File: src/rtl/rnds_intake_queue.sv
// ---------------------------------------------------------------------------
// rnds_pkg: shared types for the decode -> rename/dispatch (RNDS) handshake.
//   decoded_op_t : decoded instruction record. pc is carried for ordering and
//                  debug; the remaining fields are what rename consumes.
//   BHSR_t       : branch history captured at fetch.
//   LFST_WIDTH   : width of the store-set tag.
// ---------------------------------------------------------------------------
package rnds_pkg;

  localparam int unsigned LFST_WIDTH = 7;
  localparam int unsigned BHSR_WIDTH = 10;

  typedef logic [BHSR_WIDTH-1:0] BHSR_t;

  typedef struct packed {
    logic [31:0] pc;
    logic [6:0]  opcode;
    logic [4:0]  rd;
    logic [4:0]  rs1;
    logic [4:0]  rs2;
    logic [31:0] imm;
  } decoded_op_t;

endpackage

// ---------------------------------------------------------------------------
// rnds_intake_queue
//   Front of the RNDS stage. Accepts up to two decoded instructions per cycle
//   from ID, acknowledges each accepted slot, and buffers them in program
//   order in a circular buffer. The two oldest entries are presented to
//   rename, which may drain up to two per cycle. A flush discards everything.
//
// Ports
//   clk, rst                      clock, async active-high reset
//   flush                         discard all entries, refuse input this cycle
//   decoded_instr0/1, instr0/1_*  intake slots (slot 0 older)
//   instr0_issue / instr1_issue   slot accepted this cycle
//   out0_* / out1_*               oldest / second-oldest entry
//   out0_valid / out1_valid       count >= 1 / count >= 2
//   out0_take / out1_take         rename consumes the presented entry
//   count                         registered occupancy
//
// DEPTH must be a power of two and at least 4; pointers wrap by truncation.
// ---------------------------------------------------------------------------
module rnds_intake_queue
  import rnds_pkg::*;
#(
  parameter int unsigned DEPTH = 8
) (
  input  logic                      clk,
  input  logic                      rst,
  input  logic                      flush,

  input  decoded_op_t               decoded_instr0,
  input  decoded_op_t               decoded_instr1,
  input  logic                      instr0_valid,
  input  logic                      instr1_valid,
  input  BHSR_t                     instr0_BHSR,
  input  BHSR_t                     instr1_BHSR,
  input  logic [LFST_WIDTH-1:0]     instr0_store_set_id,
  input  logic [LFST_WIDTH-1:0]     instr1_store_set_id,
  output logic                      instr0_issue,
  output logic                      instr1_issue,

  output decoded_op_t               out0_op,
  output decoded_op_t               out1_op,
  output BHSR_t                     out0_BHSR,
  output BHSR_t                     out1_BHSR,
  output logic [LFST_WIDTH-1:0]     out0_store_set_id,
  output logic [LFST_WIDTH-1:0]     out1_store_set_id,
  output logic                      out0_valid,
  output logic                      out1_valid,
  input  logic                      out0_take,
  input  logic                      out1_take,

  output logic [$clog2(DEPTH):0]    count
);

  localparam int unsigned PW = $clog2(DEPTH);
  localparam int unsigned CW = PW + 1;

  // Entry storage (not reset: contents only matter while counted valid)
  decoded_op_t             r_op_mem   [DEPTH];
  BHSR_t                   r_bhsr_mem [DEPTH];
  logic [LFST_WIDTH-1:0]   r_ssid_mem [DEPTH];

  logic [PW-1:0]           r_wr_ptr;
  logic [PW-1:0]           r_rd_ptr;
  logic [CW-1:0]           r_count;

  logic [CW-1:0]           w_free;
  logic [PW-1:0]           w_wr_ptr1;
  logic [PW-1:0]           w_rd_ptr1;
  logic                    w_push0;
  logic                    w_push1;
  logic                    w_pop0;
  logic                    w_pop1;
  logic [1:0]              w_push_n;
  logic [1:0]              w_pop_n;
  logic [CW-1:0]           w_count_next;

  // Free space comes only from the registered count, so acceptance never
  // depends on this cycle's takes (no take -> issue combinational path).
  assign w_free    = CW'(DEPTH) - r_count;
  assign w_wr_ptr1 = r_wr_ptr + PW'(1);
  assign w_rd_ptr1 = r_rd_ptr + PW'(1);

  // Slot 1 is only accepted alongside slot 0; a lone slot-1 valid is ignored.
  assign w_push0 = !rst && !flush && instr0_valid && (w_free >= CW'(1));
  assign w_push1 = !rst && !flush && instr0_valid && instr1_valid &&
                   (w_free >= CW'(2));

  assign instr0_issue = w_push0;
  assign instr1_issue = w_push1;

  assign out0_valid = (r_count >= CW'(1));
  assign out1_valid = (r_count >= CW'(2));

  // out1_take only counts when the older entry is popped in the same cycle.
  assign w_pop0 = out0_take && out0_valid;
  assign w_pop1 = w_pop0 && out1_take && out1_valid;

  assign w_push_n = {1'b0, w_push0} + {1'b0, w_push1};
  assign w_pop_n  = {1'b0, w_pop0}  + {1'b0, w_pop1};

  assign w_count_next = r_count + CW'(w_push_n) - CW'(w_pop_n);

  // Read side: oldest two entries
  assign out0_op           = r_op_mem[r_rd_ptr];
  assign out0_BHSR         = r_bhsr_mem[r_rd_ptr];
  assign out0_store_set_id = r_ssid_mem[r_rd_ptr];
  assign out1_op           = r_op_mem[w_rd_ptr1];
  assign out1_BHSR         = r_bhsr_mem[w_rd_ptr1];
  assign out1_store_set_id = r_ssid_mem[w_rd_ptr1];

  assign count = r_count;

  // Pointer and occupancy state; flush wins over any push or pop.
  always_ff @(posedge clk or posedge rst) begin
    if (rst) begin
      r_wr_ptr <= '0;
      r_rd_ptr <= '0;
      r_count  <= '0;
    end else if (flush) begin
      r_wr_ptr <= '0;
      r_rd_ptr <= '0;
      r_count  <= '0;
    end else begin
      r_wr_ptr <= r_wr_ptr + PW'(w_push_n);
      r_rd_ptr <= r_rd_ptr + PW'(w_pop_n);
      r_count  <= w_count_next;
    end
  end

  // Entry writes. Issue signals already exclude flush and reset, so no
  // entry is written in a flush cycle.
  always_ff @(posedge clk) begin
    if (w_push0) begin
      r_op_mem[r_wr_ptr]   <= decoded_instr0;
      r_bhsr_mem[r_wr_ptr] <= instr0_BHSR;
      r_ssid_mem[r_wr_ptr] <= instr0_store_set_id;
    end
    if (w_push1) begin
      r_op_mem[w_wr_ptr1]   <= decoded_instr1;
      r_bhsr_mem[w_wr_ptr1] <= instr1_BHSR;
      r_ssid_mem[w_wr_ptr1] <= instr1_store_set_id;
    end
  end

endmodule
File: config.mk
export PLATFORM = asap7
export DESIGN_NAME = rnds_intake_queue
export DESIGN_NICKNAME = d
export VERILOG_FILES = /design/src/rtl/rnds_intake_queue.sv
export SDC_FILE = /design/constraint.sdc
export NUM_CORES = 1
export LEC_CHECK = 0
export BUFFER_PORTS_ARGS = -buffer_cell BUFx4_ASAP7_75t_R
export CORE_UTILIZATION = 65
export CORNER = WC
export CTS_CLUSTER_DIAMETER = 5
export DETAILED_ROUTE_END_ITERATION = 16
export HOLD_SLACK_MARGIN = 2.0
export PLACE_DENSITY = 0.92
export REMOVE_ABC_BUFFERS = 1
export SLEW_MARGIN = 10
export SYNTH_ARGS = -nofsm -noshare
export SYNTH_HDL_FRONTEND = slang
export SYNTH_SLANG_ARGS = --single-unit
File: constraint.sdc
# times in ps, capacitances in fF
create_clock -name clk -period 2330 [get_ports clk]
set_input_delay 116.5 -clock clk [delete_from_list [all_inputs] [get_ports clk]]
set_output_delay 116.5 -clock clk [all_outputs]
set_load 1 [all_outputs]
==> impl_results.md, run 1 <==
- Outcome: complete, no violations
- Reported net switching power: 0.000597 W
- CP most frequent cell: BUFx5
- DIE AREA: 1380 um2
- Share of the synthesized netlist area taken by xor and xnor gates: 0.00100
- F_max: ~740 MHz
- M3 usage: 0.413
- Endpoints failing setup: 0
- Die height: 37.1 um
- Critical Path AT: roughly 1200 ps
- Share of layout cells above drive strength 1: 0.341
- Final Hold Vio Count: 0
- Sequential area share after synthesis: 0.304
- DP Wirelength: 13100 um
- Drt first pass iters: 7
- WP data required: between 2000 and 2500 ps
- Crit start category: flip-flop
- Clock buffer count from CTS: 120
- Initial core utilization: 0.657
- Final wirelength: between 20000 and 25000 um
- Syn Area/Cell: between 0.1 and 0.15 um2
- Int Power: 0.00127 W
- Endpoint class of the critical path: primary output
- Most common cell after layout, fill and taps aside: AO21x1
- Worst path max stage delay: around 150 ps
- Wire per inst: ~3.5 um
- Num Clock Sinks: 834
- Clock transition at the registers of the reported paths: between 15 and 20 ps
- Area Overhead vs Synth: 9.05%
- Post-synthesis cell type count: 44
- Worst-Skew Late Latency: 175 ps
- Leakage: 11200 nW
- Clock skew: 21.5 ps
- Post-Syn Area: about 800 um2
- Setup bufs post-CTS: 0
- CORE AREA: 1220 um2
- GRT M2 Usage: 0.449
- GP Congestion: 0.593
- Mapped Cells: around 6700
- Drc violations: 0
- Power Density: 2150 nW/um2
- Port Buffers: 426
- Fin crit share: 0.581
- Simple-Gate Fraction of Synth Area: 0.128
- Number of fill cells: 5270
- Aggregate global-route resource usage: 0.204
- Worst-path cell chain: BUFx5 -> BUFx5 -> BUFx5 -> BUFx5 -> AND2x2 -> AO21x1 -> NOR2x1 -> AO21x1 -> AO21x1 -> BUFx4
- Hold WC Path Type: in2reg
- Switching share of power: 0.317
- Slew Limit Fails: 0
- Final hold slack: 15.3 ps
- Synth Warn #: 1
- Largest net degree at the start of global routing: between 100 and 150
- Total of max-cap violations: 0
- Via density: 10.2
- Vias in the first global route: about 64000
- Multi-input logic area: 461 um2
- # diodes: 0
- Fin Setup TNS: 0 ps
- Crit-path max FO: 89
- Maximum VDD drop: 1.04 mV
- Cell Rows: roughly 130
- Htree depth: 3
- Headroom to the max-slew limit: 0.0693
- Root Driver: BUFx8
- First-pass GRT wire length: around 36000 um
- Slowest CP cell: BUFx5
- Register-to-register path setup slack: 1262 ps
- Synthesized flop and latch total: 834
- Die Wd: 37.1 um
- Clock Power Share: 0.294
- Drt first-iter violations: 2910
- Top Usage Layer GRT: M2
- Compound-Gate Fraction of Synth Area: 0.445
- CTS tree: done
- Combinational Power Share: 0.428
- Final #Nets: 6877
- Largest family of logic cells by synthesized area: compound AO/OA/AOI/OAI gates
- Critical setup path kind: reg2out
- CTS max path bufs: 3
- Final ANT Viol Nets: 0
- Adder-Cell Fraction of Synth Area: 0.000764
- GRT overflow: 0
- IO Count: ~430
- RSZ-0062 raised after global routing: no
- M4 GRT Util: 0.0810
- Commonest cells after routing, fill and taps aside: 965 x AO21x1, 847 x INVx1, 824 x DFFHQNx1
- FF/Latch Area: 244 um2
- Least-Margin Pin Slew: 298 ps
- Via count: 72500
- Final min period: approximately 1400 ps
- Part of the power in registers: 0.278
==> per-layer routing <==
metal / part of all wire / wire, um / vias up
M1: - / - / 24400
M2: 0.25 / 6260 / 36300
M3: 0.47 / 11600 / 10300
M4: 0.23 / 5770 / 1475
M5: 0.049 / 1220 / 48
M6: 0.0011 / 28 / 2
M7: 0.00020 / 5 / -
==> registers in the layout, summed over array words and instances (netlist names) <==
register,flops
r_op_mem,688
r_wr_ptr,3
r_bhsr_mem,80
count,4
r_rd_ptr,3
r_ssid_mem,56
==> cell usage after synthesis <==
| library cell | count | share of area |
|---|---|---|
| INVx4 | 1 | 0.00011 |
| AND5x2 | 4 | 0.0015 |
| DFFASRHQNx1 | 10 | 0.0047 |
| OAI22x1 | 2 | 0.00036 |
| BUFx2 | 639 | 0.058 |
| BUFx6f | 12 | 0.0022 |
| NAND2x1 | 402 | 0.044 |
| OA21x2 | 626 | 0.080 |
| OR3x1 | 30 | 0.0033 |
| OR5x1 | 2 | 0.00029 |
| BUFx4f | 5 | 0.00073 |
| DFFHQNx1 | 824 | 0.30 |
| AO222x2 | 1 | 0.00022 |
| INVx2 | 2 | 0.00015 |
| AOI21x1 | 31 | 0.0045 |
| OA31x2 | 207 | 0.056 |
| AND2x2 | 127 | 0.014 |
| AND3x1 | 262 | 0.029 |
| AND3x4 | 1 | 0.00025 |
| AOI221x1 | 8 | 0.0020 |
| OA22x2 | 11 | 0.0020 |
| AO21x2 | 20 | 0.0025 |
| OA211x2 | 370 | 0.054 |
| OA222x2 | 31 | 0.0068 |
| OR2x2 | 22 | 0.0024 |
| AO31x2 | 2 | 0.00058 |
| XNOR2x2 | 5 | 0.0010 |
| FAx1 | 3 | 0.00076 |
| TIEHIx1 | 1 | 0.000055 |
| AO22x1 | 28 | 0.0046 |
| BUFx3 | 121 | 0.013 |
| NOR3x1 | 1 | 0.00020 |
| AO211x2 | 1 | 0.00029 |
| INVx3 | 2 | 0.00018 |
| OR4x1 | 3 | 0.00038 |
| AO221x1 | 211 | 0.038 |
| INVx1 | 850 | 0.046 |
| NOR2x1 | 60 | 0.0065 |
| NAND3x1 | 1 | 0.00020 |
| AOI211x1 | 86 | 0.019 |
| AOI22x1 | 24 | 0.0044 |
| AO21x1 | 965 | 0.11 |
| AO32x1 | 439 | 0.064 |
| AND4x1 | 211 | 0.027 |
==> critical path: cells and delay by family, from the launching register on <==
family          cells  cell delay [ps]
buf+inv             5              602
compound gates      3              107
flops               1              102
simple gates        2               83
==> path summary, 6_finish.rpt <==
kind / endpoint / startpoint / cells past startpoint
max reg2reg: r_op_mem[7][16] / count[2] / 8
min in group asynchronous: count[1] / rst / 3
min: count[0] / flush / 4
max: out0_store_set_id[1] / r_rd_ptr[1] / 10
max in group asynchronous: r_wr_ptr[1] / rst / 3
min reg2reg: r_op_mem[5][73] / r_op_mem[5][73] / 2
==> metrics by stage <==
stage                     setup WS (ps)  power, W  area [um2]   util  instances
after floorplan                   -7025   0.00147         743      -       5896
after detailed placement           1255   0.00131         807  0.661       6755
after global routing                985   0.00192         874  0.716       7089
after CTS                          1064   0.00186         874  0.716       7089
final                               975   0.00188         874  0.716       7089
after global placement             1268   0.00130         807  0.661       6755
==> repair_timing <==
item,CTS,global route
gates resized for setup,0,0
hold endpoints to repair,223,0
hold buffers,107,0
==> kinds of logic (layout without fill, tap and decap cells) <==
kind of cell | count (synthesis) | in the layout
simple gates | 1126 | 1126
xor+xnor | 5 | 5
buf+inv | 1632 | 1725
compound gates | 3063 | 3063
flops | 834 | 834
fa+ha+maj | 3 | 3
other cells | 1 | 10
==> power by group through the flow <==
| stage | Sequential [W] | Combinational (W) | Clock, W |
|---|---|---|---|
| finish | 0.000524 | 0.000805 | 0.000554 |
| floorplan | 0.000564 | 0.000909 | 0 |
| global placement | 0.000530 | 0.000774 | 0 |
| global route | 0.000527 | 0.000829 | 0.000564 |
| CTS | 0.000523 | 0.000791 | 0.000550 |
| detailed placement | 0.000532 | 0.000783 | 0 |
==> area by class of cell <==
| type | instances | area share |
|---|---|---|
| multi-input combinational | 4197 | 0.527 |
| clock buffer | 170 | 0.0563 |
| tap | 323 | 0.0108 |
| sequential | 834 | 0.279 |
| clock inverter | 57 | 0.0113 |
| inverter | 855 | 0.0431 |
| tie | 10 | 0.000500 |
| timing repair buffer | 643 | 0.0721 |
No activity file was read; power rests on OpenSTA's default activity.
==> run 2, diff against run 1 <==
--- a/config.mk
+++ b/config.mk
@@ -6,12 +6,12 @@
 export NUM_CORES = 1
 export LEC_CHECK = 0
 export BUFFER_PORTS_ARGS = -buffer_cell BUFx4_ASAP7_75t_R
-export CORE_UTILIZATION = 65
+export CORE_UTILIZATION = 56
 export CORNER = WC
 export CTS_CLUSTER_DIAMETER = 5
 export DETAILED_ROUTE_END_ITERATION = 16
 export HOLD_SLACK_MARGIN = 2.0
-export PLACE_DENSITY = 0.92
+export PLACE_DENSITY = 0.85
 export REMOVE_ABC_BUFFERS = 1
 export SLEW_MARGIN = 10
 export SYNTH_ARGS = -nofsm -noshare
==> constraint.sdc (replaced) <==
# times in ps, capacitances in fF
create_clock -name clk -period 1170 [get_ports clk]
set_input_delay 58.5 -clock clk [delete_from_list [all_inputs] [get_ports clk]]
set_output_delay 58.5 -clock clk [all_outputs]
set_load 1 [all_outputs]
==> run 2 against run 1 <==
Count of clock-buffer cells in the layout grew 23. Sequential power up 98%. Final cell count increased by 9.0%. Global-route usage down 1.2 points. Critical path depth shrank 1. Routed wire length up 6.9%. Worst setup slack worse by 850 ps. Clock skew fell by 4.6 ps. Critical path type unchanged. Critical endpoint is now out0_op[67]. Highest routed layer unchanged.
==> impl_results.md, run 2 (synthesis results as in run 1) <==
- Num Clock Sinks: 834
- Dpl cell area: 810 um2
- WL M3: 12500 um
- WP data required: about 1100 ps
- Fin crit share: 0.893
- CTS tree: done
- Register-to-register path setup slack: 222 ps
- Largest net degree at the start of global routing: 128
- Aggregate global-route resource usage: 0.192
- GP Congestion: roughly 0.58
- Most common cell after layout, fill and taps aside: AO21x1
- Routed length on M2: 6970 um
- Least-Margin Pin Slew: between 300 and 400 ps
- Htree depth: 4
- Regs by FF count: r_op_mem x688, r_bhsr_mem x80, r_ssid_mem x56
- Leakage: 12200 nW
- Via count: 75500
- Worst-Skew Late Latency: around 170 ps
- Worst path max stage delay: 165 ps
- Final wirelength: 26600 um
- GRT overflow: 0
- DP Cell Count: 6795
- Final Hold Vio Count: 0
- Fin worst setup slack: 125 ps
- F_max: 957 MHz
- Initial core utilization: 0.565
- First-pass GRT wire length: 38300 um
- Wire per inst: 3.44 um
- Maximum VDD drop: 3.55 mV
- CP most frequent cell: AO21x1
- Drt first pass iters: 5
- Endpoint class of the critical path: primary output
- Critical setup path kind: reg2out
- Endpoints failing setup: 0
- Slowest CP cell: BUFx2
- Clock transition at the registers of the reported paths: roughly 16 ps
- Total of max-cap violations: 0
- WP buf/inv: 4
- IO Count: approximately 430
- Post-place setup slack: 275 ps
- CTS max path bufs: 3
- Slew Limit Fails: 0
- Root Driver: BUFx8
- Non-Filler Instances: a little under 8000
- Delay-heaviest family, CP: buffers and inverters
- Headroom to the max-slew limit: 0.0213
- Max reg flops: 688
- Final min period: 1045 ps
- Critical Path AT: 987 ps
- Commonest cells after routing, fill and taps aside: 965 x AO21x1, 847 x INVx1, 824 x DFFHQNx1
- Final hold slack: 14.0 ps
- Via density: just under 10
- DP Wirelength: 13500 um
- Vias in the first global route: 67100
- Biggest register: r_op_mem
- Worst-path cell chain: BUFx5 -> BUFx5 -> BUFx2 -> AND2x2 -> AO21x1 -> NOR2x1 -> AO21x1 -> AO21x1 -> BUFx4
- Cell Rows: about 140
- Share of layout cells above drive strength 1: 0.396
- Hold WC Path Type: in2reg
- Area Overhead vs Synth: 15.4%
- Die height: about 40 um
- CORE AREA: 1420 um2
- Die Wd: 39.8 um
- Clock buffer count from CTS: 137
- DIE AREA: 1590 um2
- Crit-path max FO: 76
- Crit start category: flip-flop
- Port Buffers: 426
- Design Area, Final: 926 um2
- Clock skew: 16.9 ps
- Final ANT Viol Nets: 0
- M4 wire length: 5820 um
- RSZ-0062 raised after global routing: no
- Drt first-iter violations: 2645
- Final #Nets: about 7500
- Drc violations: 0
- Power Density: between 4000 and 5000 nW/um2
- # diodes: 0
- Outcome: complete, no violations
-- run 2: cell count changes in the layout (fill, tap and decap cells not counted), sizes merged --
| cell | before | now |
|---|---|---|
| BUF | 813 | 1425 |
| INV | 894 | 903 |
| CKINVDC | 18 | 11 |
-- run 2: layout make-up --
class / instances / area, um2
Tie cell: 10 / 0.437
Multi-Input combinational cell: 4197 / 461
Inverter: 855 / 37.7
Clock buffer: 193 / 56.9
Clock inverter: 59 / 8.65
Fill cell: 6353 / 493
Timing Repair Buffer: 1232 / 107
Tap cell: 348 / 10.1
Sequential cell: 834 / 244
-- run 2: where the power goes --
group          internal (W)  switching (W)
registers          0.000938       0.000102
logic              0.000910       0.000740
clock network      0.000833       0.000396
-- run 2: metal layers --
| layer | global-route usage | vias up | part of all wire |
|---|---|---|---|
| M2 | 0.419 | 38300 | 0.26 |
| M7 | 0.000700 | - | 0.00053 |
| M3 | 0.389 | 10100 | 0.47 |
| M4 | 0.0779 | 1461 | 0.22 |
| M5 | 0.0521 | 48 | 0.048 |
| M6 | 0 | 6 | 0.0011 |
| M1 | - | 25600 | - |
-- run 2: metrics by stage --
stage	TNS (ps)	utilization	power, W
after floorplan	-2616900	-	0.00242
after global placement	0	0.571	0.00260
after detailed placement	0	0.571	0.00262
after CTS	0	0.652	0.00389
after global routing	0	0.652	0.00401
final	0	0.652	0.00393
-- run 2: repair_timing --
item | in CTS | in global routing
hold buffers | 674 | 3
resized for setup | 0 | 0
endpoints found under the hold margin | 844 | 3
setup buffers | 0 | 0
-- run 2: path summary, 6_finish.rpt --
path | cells past startpoint | start | endpoint
hold / removal | 5 | decoded_instr0[79] | r_op_mem[2][79]
setup reg to reg | 8 | count[2] | r_op_mem[6][74]
hold reg to reg | 2 | r_op_mem[5][38] | r_op_mem[5][38]
max in group asynchronous | 6 | rst | r_rd_ptr[0]
setup / recovery | 9 | r_rd_ptr[1] | out0_op[67]
min in group asynchronous | 6 | rst | count[2]
-- run 2: tightest hold or removal path: stages --
cell	delay (ps)
BUFx2	25
BUFx4	40
AND4x1	23
AO221x1	33
OA21x2	25
